==> src/rtl/lcd_frame_buffer_ctrl.sv <==
`default_nettype none
// ============================================================================
// Module      : lcd_frame_buffer_ctrl
// Description : TFT panel timing generator and single-port SRAM frame-buffer
//               scheduler. Each pixel clock has four mco slots. Slots 0-1
//               write one queued pixel. Slots 2-3 read the displayed pixel.
// Revision    : 1.0 - initial release
// ============================================================================
module lcd_frame_buffer_ctrl #(
    parameter int H_ACTIVE   = 480,
    parameter int H_BACK     = 43,
    parameter int H_TOTAL    = 531,
    parameter int H_SYNC     = 1,
    parameter int V_ACTIVE   = 272,
    parameter int V_BACK     = 12,
    parameter int V_TOTAL    = 288,
    parameter int V_SYNC     = 10,
    parameter int ADDR_W     = 18,
    parameter int FIFO_DEPTH = 4,
    parameter int DOUBLE_BUF = 1
) (
    input  logic              mco,
    input  logic              rst,
    input  logic [23:0]       i_pix_data,
    input  logic              i_pix_en,
    input  logic              i_fmt888,
    input  logic              i_frame_start,
    input  logic              i_swap,
    output logic [ADDR_W-1:0] o_sram_addr,
    output logic [23:0]       o_sram_wdata,
    output logic              o_sram_drive,
    input  logic [23:0]       i_sram_rdata,
    output logic              o_sram_we_n,
    output logic              o_sram_oe_n,
    output logic              o_dclk,
    output logic              o_hsync,
    output logic              o_vsync,
    output logic              o_de,
    output logic [23:0]       o_rgb,
    output logic              o_disp_page,
    output logic [1:0]        o_err
);

    localparam int c_hw = $clog2(H_TOTAL + 1);
    localparam int c_vw = $clog2(V_TOTAL + 1);
    localparam int c_iw = ADDR_W - 1;
    localparam int c_fw = $clog2(FIFO_DEPTH);

    localparam logic [c_hw-1:0] c_h_last   = c_hw'(H_TOTAL - 1);
    localparam logic [c_hw-1:0] c_h_vis_lo = c_hw'(H_BACK);
    localparam logic [c_hw-1:0] c_h_vis_hi = c_hw'(H_BACK + H_ACTIVE);
    localparam logic [c_hw-1:0] c_h_sync   = c_hw'(H_SYNC);
    localparam logic [c_vw-1:0] c_v_last   = c_vw'(V_TOTAL - 1);
    localparam logic [c_vw-1:0] c_v_vis_lo = c_vw'(V_BACK);
    localparam logic [c_vw-1:0] c_v_vis_hi = c_vw'(V_BACK + V_ACTIVE);
    localparam logic [c_vw-1:0] c_v_sync   = c_vw'(V_SYNC);
    localparam logic [c_iw:0]   c_pix_tot  = (c_iw + 1)'(H_ACTIVE * V_ACTIVE);
    localparam logic [c_fw:0]   c_depth    = (c_fw + 1)'(FIFO_DEPTH);

    // Slot, raster and buffer state
    logic [1:0]      s_q;
    logic [c_hw-1:0] h_q, h_d;
    logic [c_vw-1:0] v_q, v_d;
    logic [c_iw-1:0] ri_q, ri_d;
    logic [c_iw-1:0] wi_q;
    logic            dp_q, dp_d;
    logic            swap_q, swap_d;
    logic            tag_q, tag_d;
    logic [1:0]      err_q;

    // Write FIFO: entry = {frame-start tag, stored pixel}
    logic [24:0]     fifo_q [FIFO_DEPTH];
    logic [c_fw:0]   wr_ptr_q, rd_ptr_q;

    // Write slot registers, loaded when entering slot 0
    logic            wr_valid_q;
    logic [c_iw-1:0] wr_idx_q;
    logic [23:0]     wr_data_q;

    // Panel output registers
    logic            hsync_q, vsync_q, de_q;
    logic [23:0]     rgb_q;

    logic            w_leave3, w_full, w_empty, w_push, w_pop, w_tag;
    logic            w_vis, w_hwrap, w_fwrap, w_overrun, w_wr_act;
    logic            w_dp, w_wp;
    logic [c_fw:0]   w_count;
    logic [23:0]     w_pix;
    logic [24:0]     w_head;
    logic [c_iw-1:0] w_index;

    assign w_leave3 = (s_q == 2'd3);
    assign w_count  = wr_ptr_q - rd_ptr_q;
    assign w_full   = (w_count == c_depth);
    assign w_empty  = (wr_ptr_q == rd_ptr_q);
    assign w_push   = i_pix_en & ~w_full;
    assign w_pop    = w_leave3 & ~w_empty;
    assign w_tag    = tag_q | i_frame_start;
    assign w_pix    = i_fmt888 ? i_pix_data
                               : {8'h00, i_pix_data[4:0], i_pix_data[10:5], i_pix_data[15:11]};
    assign w_head   = fifo_q[rd_ptr_q[c_fw-1:0]];
    assign w_index  = w_head[24] ? '0 : wi_q;
    assign w_overrun = ({1'b0, w_index} >= c_pix_tot);

    assign w_vis   = (h_q >= c_h_vis_lo) && (h_q < c_h_vis_hi) &&
                     (v_q >= c_v_vis_lo) && (v_q < c_v_vis_hi);
    assign w_hwrap = (h_q == c_h_last);
    assign w_fwrap = w_hwrap && (v_q == c_v_last);

    // Single-page builds pin both display and write page to 0
    generate
        if (DOUBLE_BUF != 0) begin : g_dbuf
            assign w_dp = dp_q;
            assign w_wp = ~dp_q;
        end else begin : g_sbuf
            assign w_dp = 1'b0;
            assign w_wp = 1'b0;
        end
    endgenerate

    // Next-state for raster counters, read index, page swap and tag
    always_comb begin
        h_d    = h_q;
        v_d    = v_q;
        ri_d   = ri_q;
        dp_d   = dp_q;
        swap_d = swap_q | i_swap;
        tag_d  = w_push ? 1'b0 : w_tag;
        if (w_leave3) begin
            if (w_hwrap) begin
                h_d = '0;
                v_d = (v_q == c_v_last) ? '0 : v_q + 1'b1;
            end else begin
                h_d = h_q + 1'b1;
            end
            if (w_vis) begin
                ri_d = ri_q + 1'b1;
            end
            if (w_fwrap) begin
                ri_d = '0;
                if (swap_d) begin
                    dp_d   = ~dp_q;
                    swap_d = 1'b0;
                end
            end
        end
    end

    // Control state, FIFO pointers, write slot and panel output registers
    always_ff @(posedge mco) begin
        if (rst) begin
            s_q        <= 2'd0;
            h_q        <= '0;
            v_q        <= '0;
            ri_q       <= '0;
            wi_q       <= '0;
            dp_q       <= 1'b0;
            swap_q     <= 1'b0;
            tag_q      <= 1'b0;
            err_q      <= 2'b00;
            wr_ptr_q   <= '0;
            rd_ptr_q   <= '0;
            wr_valid_q <= 1'b0;
            wr_idx_q   <= '0;
            wr_data_q  <= '0;
            hsync_q    <= 1'b1;
            vsync_q    <= 1'b1;
            de_q       <= 1'b0;
            rgb_q      <= '0;
        end else begin
            s_q    <= s_q + 2'd1;
            h_q    <= h_d;
            v_q    <= v_d;
            ri_q   <= ri_d;
            dp_q   <= dp_d;
            swap_q <= swap_d;
            tag_q  <= tag_d;
            err_q[0] <= err_q[0] | (i_pix_en & w_full);
            err_q[1] <= err_q[1] | (w_pop & w_overrun);
            if (w_push) begin
                wr_ptr_q <= wr_ptr_q + 1'b1;
            end
            if (w_leave3) begin
                wr_valid_q <= w_pop & ~w_overrun;
                if (w_pop) begin
                    rd_ptr_q  <= rd_ptr_q + 1'b1;
                    wr_idx_q  <= w_index;
                    wr_data_q <= w_head[23:0];
                    wi_q      <= w_index + 1'b1;
                end
                hsync_q <= ~(h_q < c_h_sync);
                vsync_q <= ~(v_q < c_v_sync);
                de_q    <= w_vis;
                rgb_q   <= w_vis ? i_sram_rdata : 24'h000000;
            end
        end
    end

    // FIFO storage; contents are don't-care while the pointers say empty
    always_ff @(posedge mco) begin
        if (w_push) begin
            fifo_q[wr_ptr_q[c_fw-1:0]] <= {w_tag, w_pix};
        end
    end

    // SRAM bus: write in slots 0-1, display read in slots 2-3
    assign w_wr_act     = wr_valid_q & ~s_q[1];
    assign o_sram_drive = w_wr_act;
    assign o_sram_we_n  = ~w_wr_act;
    assign o_sram_oe_n  = ~(s_q[1] & w_vis);
    assign o_sram_wdata = w_wr_act ? wr_data_q : 24'h000000;
    assign o_sram_addr  = s_q[1]   ? {w_dp, ri_q}
                        : w_wr_act ? {w_wp, wr_idx_q} : '0;

    assign o_dclk      = s_q[1];
    assign o_hsync     = hsync_q;
    assign o_vsync     = vsync_q;
    assign o_de        = de_q;
    assign o_rgb       = rgb_q;
    assign o_disp_page = w_dp;
    assign o_err       = err_q;

endmodule
`default_nettype wire
==> config.mk <==
export PLATFORM = ihp-sg13g2
export DESIGN_NAME = lcd_frame_buffer_ctrl
export DESIGN_NICKNAME = d
export VERILOG_FILES = /design/src/rtl/lcd_frame_buffer_ctrl.sv
export SDC_FILE = /design/constraint.sdc
export NUM_CORES = 1
export LEC_CHECK = 0
export BUFFER_PORTS_ARGS = -buffer_cell sg13g2_buf_2
export CAP_MARGIN = 0
export CORE_MARGIN = 24
export CORE_UTILIZATION = 63
export DETAILED_ROUTE_END_ITERATION = 12
export PLACE_DENSITY = 0.95
export SLEW_MARGIN = 0
export SYNTH_ARGS = -nofsm -noshare
export SYNTH_HDL_FRONTEND = slang
export SYNTH_SLANG_ARGS = --single-unit
export TNS_END_PERCENT = 20
==> constraint.sdc <==
create_clock -name mco -period 3.45 [get_ports mco]
set_input_delay 0.5175 -clock mco [delete_from_list [all_inputs] [get_ports mco]]
set_output_delay 0.5175 -clock mco [all_outputs]
set_load 0.01 [all_outputs]
Word level (Yosys, flattened, before mapping)
Memories as Yosys holds them, arrays and structs flattened. A register that Yosys moved wholly into a read port is not among the register bits.
Cells that the tools add are included.
W data, S select, Z words.

cells by class
  div/mod/pow operators = 0
  magnitude comparators = 7
  multiply operators = 0
  shift operators = 0
  bitwise gates (word level) = 20
  equal/unequal tests = 5
  muxes and demuxes = 16
  reduce and logical (&&, ||, !) cells = 10
  $add $sub $neg = 8

operators by type and width
  kind                     count
  $mux W24                 3
  $mux W17                 3
  $mux W18                 2
  $add A17 B1 Y17 const B  2
  $ge A17 B17 Y1 const B   1
  $add A10 B1 Y10 const B  1
  $eq A10 B10 Y1 const B   1
  $ge A10 B6 Y1 const B    1
  $lt A10 B1 Y1 const B    1
  $lt A10 B10 Y1 const B   1
  $mux W10                 1
  $add A9 B1 Y9 const B    1
  $eq A9 B9 Y1 const B     1
  $ge A9 B4 Y1 const B     1
  $lt A9 B4 Y1 const B     1
  $lt A9 B9 Y1 const B     1
  $mux W9                  1
  $not A1 Y1               9
  $and A1 B1 Y1            7
  $add A3 B1 Y3 const B    2
  $reduce_and A2 Y1        3
  $logic_and A1 B1 Y1      4
  $mux W1                  4
  $mux W2                  2
  other kinds (9)          12

word-level totals
  memories = 1
  memory bits (writable) = 100
  output and inout bits = 76
  input port bits = 54
  word-level logic and storage cells = 85
  latch bits = 0
  flip-flop bits (word level) = 135
  bits in read-only memories = 0

memories
  memory  depth  bits a word  rd ports  clocked after Yosys merged registers in  write ports  RTL line  text
  fifo_q  4      25           1         1                                        1            72        logic [24:0] fifo_q [FIFO_DEPTH];

Depth between registers and ports, before layout
  depth in word-level cells = 6
  mapped depth = 11
  gate-level depth less buffers = 6

Worst setup path before layout
No wires, ideal clock.

  kind = register to register
  from = register h_q[5]
  to = register ri_q[15]
  library setup time = 0.122 ns
  cell stages (with the launch flop) = 10
  required time = 3.328 ns
  arrival = 1.254 ns
  path slack = 2.074 ns
  path buffers = 4
  cells stage by stage = dfrbpq_1 -> buf_8 -> or4_1 -> buf_4 -> nand3b_1 -> buf_4 -> or4_1 -> buf_2 -> a21oi_1 -> mux2_1

between the ends
  word-level cells in the longest chain between the ends = 6

ends and longest elaborated chain
  item                                                    RTL line  text
  start, declared                                         62        logic [c_hw-1:0] h_q, h_d;
  start signal, assigned                                  153       h_q <= '0;
  start signal, assigned                                  172       h_q <= h_d;
  $ge A10 B6 Y1 / $lt A10 B10 Y1 (equally long branches)  105       assign w_vis = (h_q >= c_h_vis_lo) && (h_q < c_h_vis_hi) &&
  $logic_and A1 B1 Y1 (2 in series)                       105
  $logic_and A1 B1 Y1                                     106       (v_q >= c_v_vis_lo) && (v_q < c_v_vis_hi);
  $reduce_bool A2 Y1 (no line)                            --
  $reduce_and A2 Y1 (no line)                             --
  end signal, assigned                                    174       ri_q <= ri_d;
  end, declared                                           64        logic [c_iw-1:0] ri_q, ri_d;

Parallel ways exist; a longest one is shown, timed or not.
A chain may end at the register's enable or synchronous reset.

Worst setup path after layout
  from = register s_q[1]
  to = output port o_sram_wdata[17]

between the ends
  word-level cells in the longest chain between the ends = 3

ends and longest elaborated chain
  item                    RTL line  text
  start, declared         61        logic [1:0] s_q;
  start signal, assigned  171       s_q <= s_q + 2'd1;
  $not A1 Y1              207       assign w_wr_act = wr_valid_q & ~s_q[1];
  $and A1 B1 Y1           207
  $mux W24                211       assign o_sram_wdata = w_wr_act ? wr_data_q : 24'h000000;
  end, declared           30        output logic [23:0] o_sram_wdata,

Every way passes these cells.

==> qor.tcl <==
set qor(final_cell_count_no_fill) 1577
set qor(crit_path_max_fanout) 8
set qor(power.share.sequential) 0.603
set qor(rows) 47
set qor(gp_congestion) 0.547
set qor(post-place-cells) 1535
set qor(area_growth_pct) 20.6
set qor(max_cap_viol_count) 0
set qor(largest_net_degree_at_the_start_of_global_routing) 9
set qor(setup_slack_after_placement_ps) 1370
set qor(path_common_cell) {buf_1}
set qor(maxSlewHeadroom) 0.833
set qor(achievable-frequency_mhz) 468
set qor(cp_num_buf_inv) 5
set qor(die_height_um) 230
set qor(core_um2) 32300
set qor(clk_network_pwr_share) 0.327
set qor(critical_path.top_delay_family) {buffers and inverters}
set qor(wl_per_cell_um) 27.5
set qor(grt_first_pass_wirelength_um) 66600
set qor(final_net_count) 1630
set qor(drv_fanout) 0
set qor(placement.io_buffers) 129
set qor(route.detailed.drc) 0
set qor(crit_path_cell_trace) {buf_1 -> nand2b_1 -> inv_1 -> buf_1 -> buf_1 -> and2_1 -> buf_2}
set qor(cts_max_path_buffers) 3
set qor(clk-insertion-delay-late_ps) 290
set qor(final_min_period_over_clock_period) 0.619
set qor(antenna-diode-count) 0
set qor(routed_wirelength_um) 43400
set qor(timing.final.hold_violations) 0
set qor(timing.hold.worst.class) {reg -> reg}
set qor(ant_nets) 0
set qor(synthesized_area_fraction_occupied_by_ao_oa_aoi_and_oai_cells) 0.109
set qor(timing.clock.skew_ps) 12.2
set qor(ys_warn_count) 1
set qor(synthMuxAreaShare) 0.0707
set qor(grt_util_all_layers) 0.108
set qor(synth.avg_cell_area_um2) 17.7
set qor(worst_path_largest_cell_delay_ps) 220
set qor(setup_total_negative_slack_ps) 0
set qor(crit_path_start_kind) {register}
set qor(place.detailed.hpwl_um) 30600
set qor(globalRouteOverflowTotal) 0
set qor(cts.repair_timing.setup_buffer_count) 0
set qor(num_vias) 9550
set qor(synthSimpleGateAreaFrac) 0.187
set qor(power.switching_w) 0.00125
set qor(largest_family_of_logic_cells_by_synthesized_area) {simple AND/OR/NAND/NOR gates}
set qor(initial_antenna_violation_count) 0
set qor(final.min_clock_period_ps) 2140
set qor(cell_internal_pwr_w) 0.00596
set qor(hold_buffers) 0
set qor(tap_cells) 0
set qor(syn_inst) 1179
set qor(multi_input_area_um2) 8130
set qor(p_leak_nw) 639
set qor(drt-vias-per-instance) 6.06
set qor(fin_ws_ps) 1310
set qor(drt-pass1-iter-count) 5
set qor(seq_area_frac_synth) 0.555
set qor(num-fill-cells) 1131
set qor(post_synth_num_cell_types) 36
set qor(layout.cells.most_common_list) {dfrbpq_1, tiehi, nand2_1}
set qor(floorplan.die.width_um) 230
set qor(timing.setup.critical_path_class) {reg -> out}
set qor(ios) 130
set qor(h_tree_levels) 3
set qor(synth.ff_latch_count) 237
set qor(syn-cell-area_um2) 20900
set qor(dr.first_iter.drc_count) 633
set qor(drive_above_1_share) 0.117
set qor(finalMaxSlewViolations) 0
set qor(initial_cell_density_of_the_core) 0.647
set qor(vdd_drop_max_v) 0.00831
set qor(grt_pass1_vias) 9368
set qor(cp_data_required_time_ps) 2930
set qor(worst_slew_pin_slew_ps) 420
set qor(cts_tree) {built}
set qor(status) {finished, final reports clean}
set qor(cts_root_buffer) {buf_8}
set qor(clk_pin_slew_ps) 20
set qor(area.sequential_um2) 11600
set qor(sw_frac_of_total) 0.174
set qor(comb_power_share) 0.070
set qor(unrepaired_setup_endpoints_after_global_routing) {false}
set qor(synth_xor_xnor_area_share) 0.0215
set qor(category_of_the_worst_setup_path_capture_point) {primary output}
set qor(power_density_of_the_placed_cells_nw_per_um2) 286
set qor(floorplan_die_area_um2) 53000
set qor(cts_buffers) 39
set qor(worst-endpoint-arrival_ps) 1620
set qor(clock-sinks) 237
set qor(finalSetupViolCount) 0
set qor(cts_resized) 0
set qor(cpMaxStageDelayCell) {buf_1}
power groups by stage:
stage | clock (W) | combinational, W | sequential, W
6_report | 0.00236 | 0.000504 | 0.00435
3_3_place_gp | 0 | 0.000426 | 0.00434
5_1_grt | 0.00245 | 0.000555 | 0.00437
2_1_floorplan | 0 | 0.000356 | 0.00430
4_1_cts | 0.00237 | 0.000488 | 0.00435
3_5_place_dp | 0 | 0.000466 | 0.00437
worst min-delay path, stage by stage, from the launching register on:
cell	delay, ps
dfrbpq_1	170
nand2_1	30
o21ai_1	40
state kept, by name, indices dropped and copies added (netlist names), 2 cells and up, named ones only:
| register | cells |
|---|---|
| o_rgb | 24 |
| ri_q | 17 |
| s_q | 2 |
| v_q | 9 |
| fifo_q | 100 |
| wr_idx_q | 17 |
| rd_ptr_q | 3 |
| h_q | 10 |
| wr_data_q | 24 |
| wr_ptr_q | 3 |
| wi_q | 17 |
| o_err | 2 |
path summary, 6_finish.rpt:
kind | end | start | cells past startpoint | slack [ps]
hold reg to reg | o_rgb[23] | o_rgb[23] | 2 | 280
setup / recovery | o_sram_wdata[17] | s_q[1] | 7 | 1310
hold / removal | o_rgb[23] | o_rgb[23] | 2 | 280
setup reg to reg | fifo_q[1][15] | wr_ptr_q[0] | 8 | 1320
final cells by class:
class | instances | area share
multi-input cells | 797 | 0.322
tie cells | 237 | 0.0682
clock buffers | 42 | 0.0669
flip-flops and latches | 237 | 0.460
inverters | 41 | 0.00885
repair buffers | 223 | 0.0735
synth_stat cells, drive strengths merged:
cell type    n  area [µm²]
nand2b       9        81.6
nand3       31         281
mux4        25         953
xor2        15         218
nor3        10         120
nand2      237        1720
a21o         3        38.1
tiehi        1        7.26
and4         7         103
nor4         8         142
mux2        29         526
buf        103         938
or3         10         127
nor2        63         464
a221oi       2        29.0
and3         3        38.1
or4          2        29.0
nand4       18         196
or2          3        27.2
nor2b       18         163
o21ai      148        1340
dfrbpq     237       11600
and2        41         372
xnor2       16         232
a21oi       87         789
inv         41         223
nand3b       4        50.8
a22oi        8        86.8
metal layers:
layer | vias up | part of all wire | wire length (µm) | track usage
Metal5 | - | 0.00039 | 17 | 0
Metal4 | 2 | 0.067 | 2920 | 0.00894
Metal1 | 4749 | - | - | -
Metal2 | 4385 | 0.55 | 24000 | 0.299
Metal3 | 414 | 0.38 | 16400 | 0.141
per-stage QoR:
stage / utilization / power (W) / hold slack [ps] / instance area (µm²)
finish: 0.781 / 0.00722 / 278 / 25200
global route: 0.781 / 0.00738 / 296 / 25200
CTS: 0.781 / 0.00720 / 282 / 25200
detailed placement: 0.728 / 0.00483 / 275 / 23500
global placement: 0.728 / 0.00477 / 270 / 23500
floorplan: - / 0.00466 / 262 / 22600
logic make-up after synthesis:
family / after synthesis
XOR/XNOR: 31
buffers and inverters: 144
AO/OA/AOI/OAI: 248
multiplexers: 54
other: 1
flip-flops: 237
AND/OR/NAND/NOR: 464
Note: power is estimated with default switching activity, not from simulation.
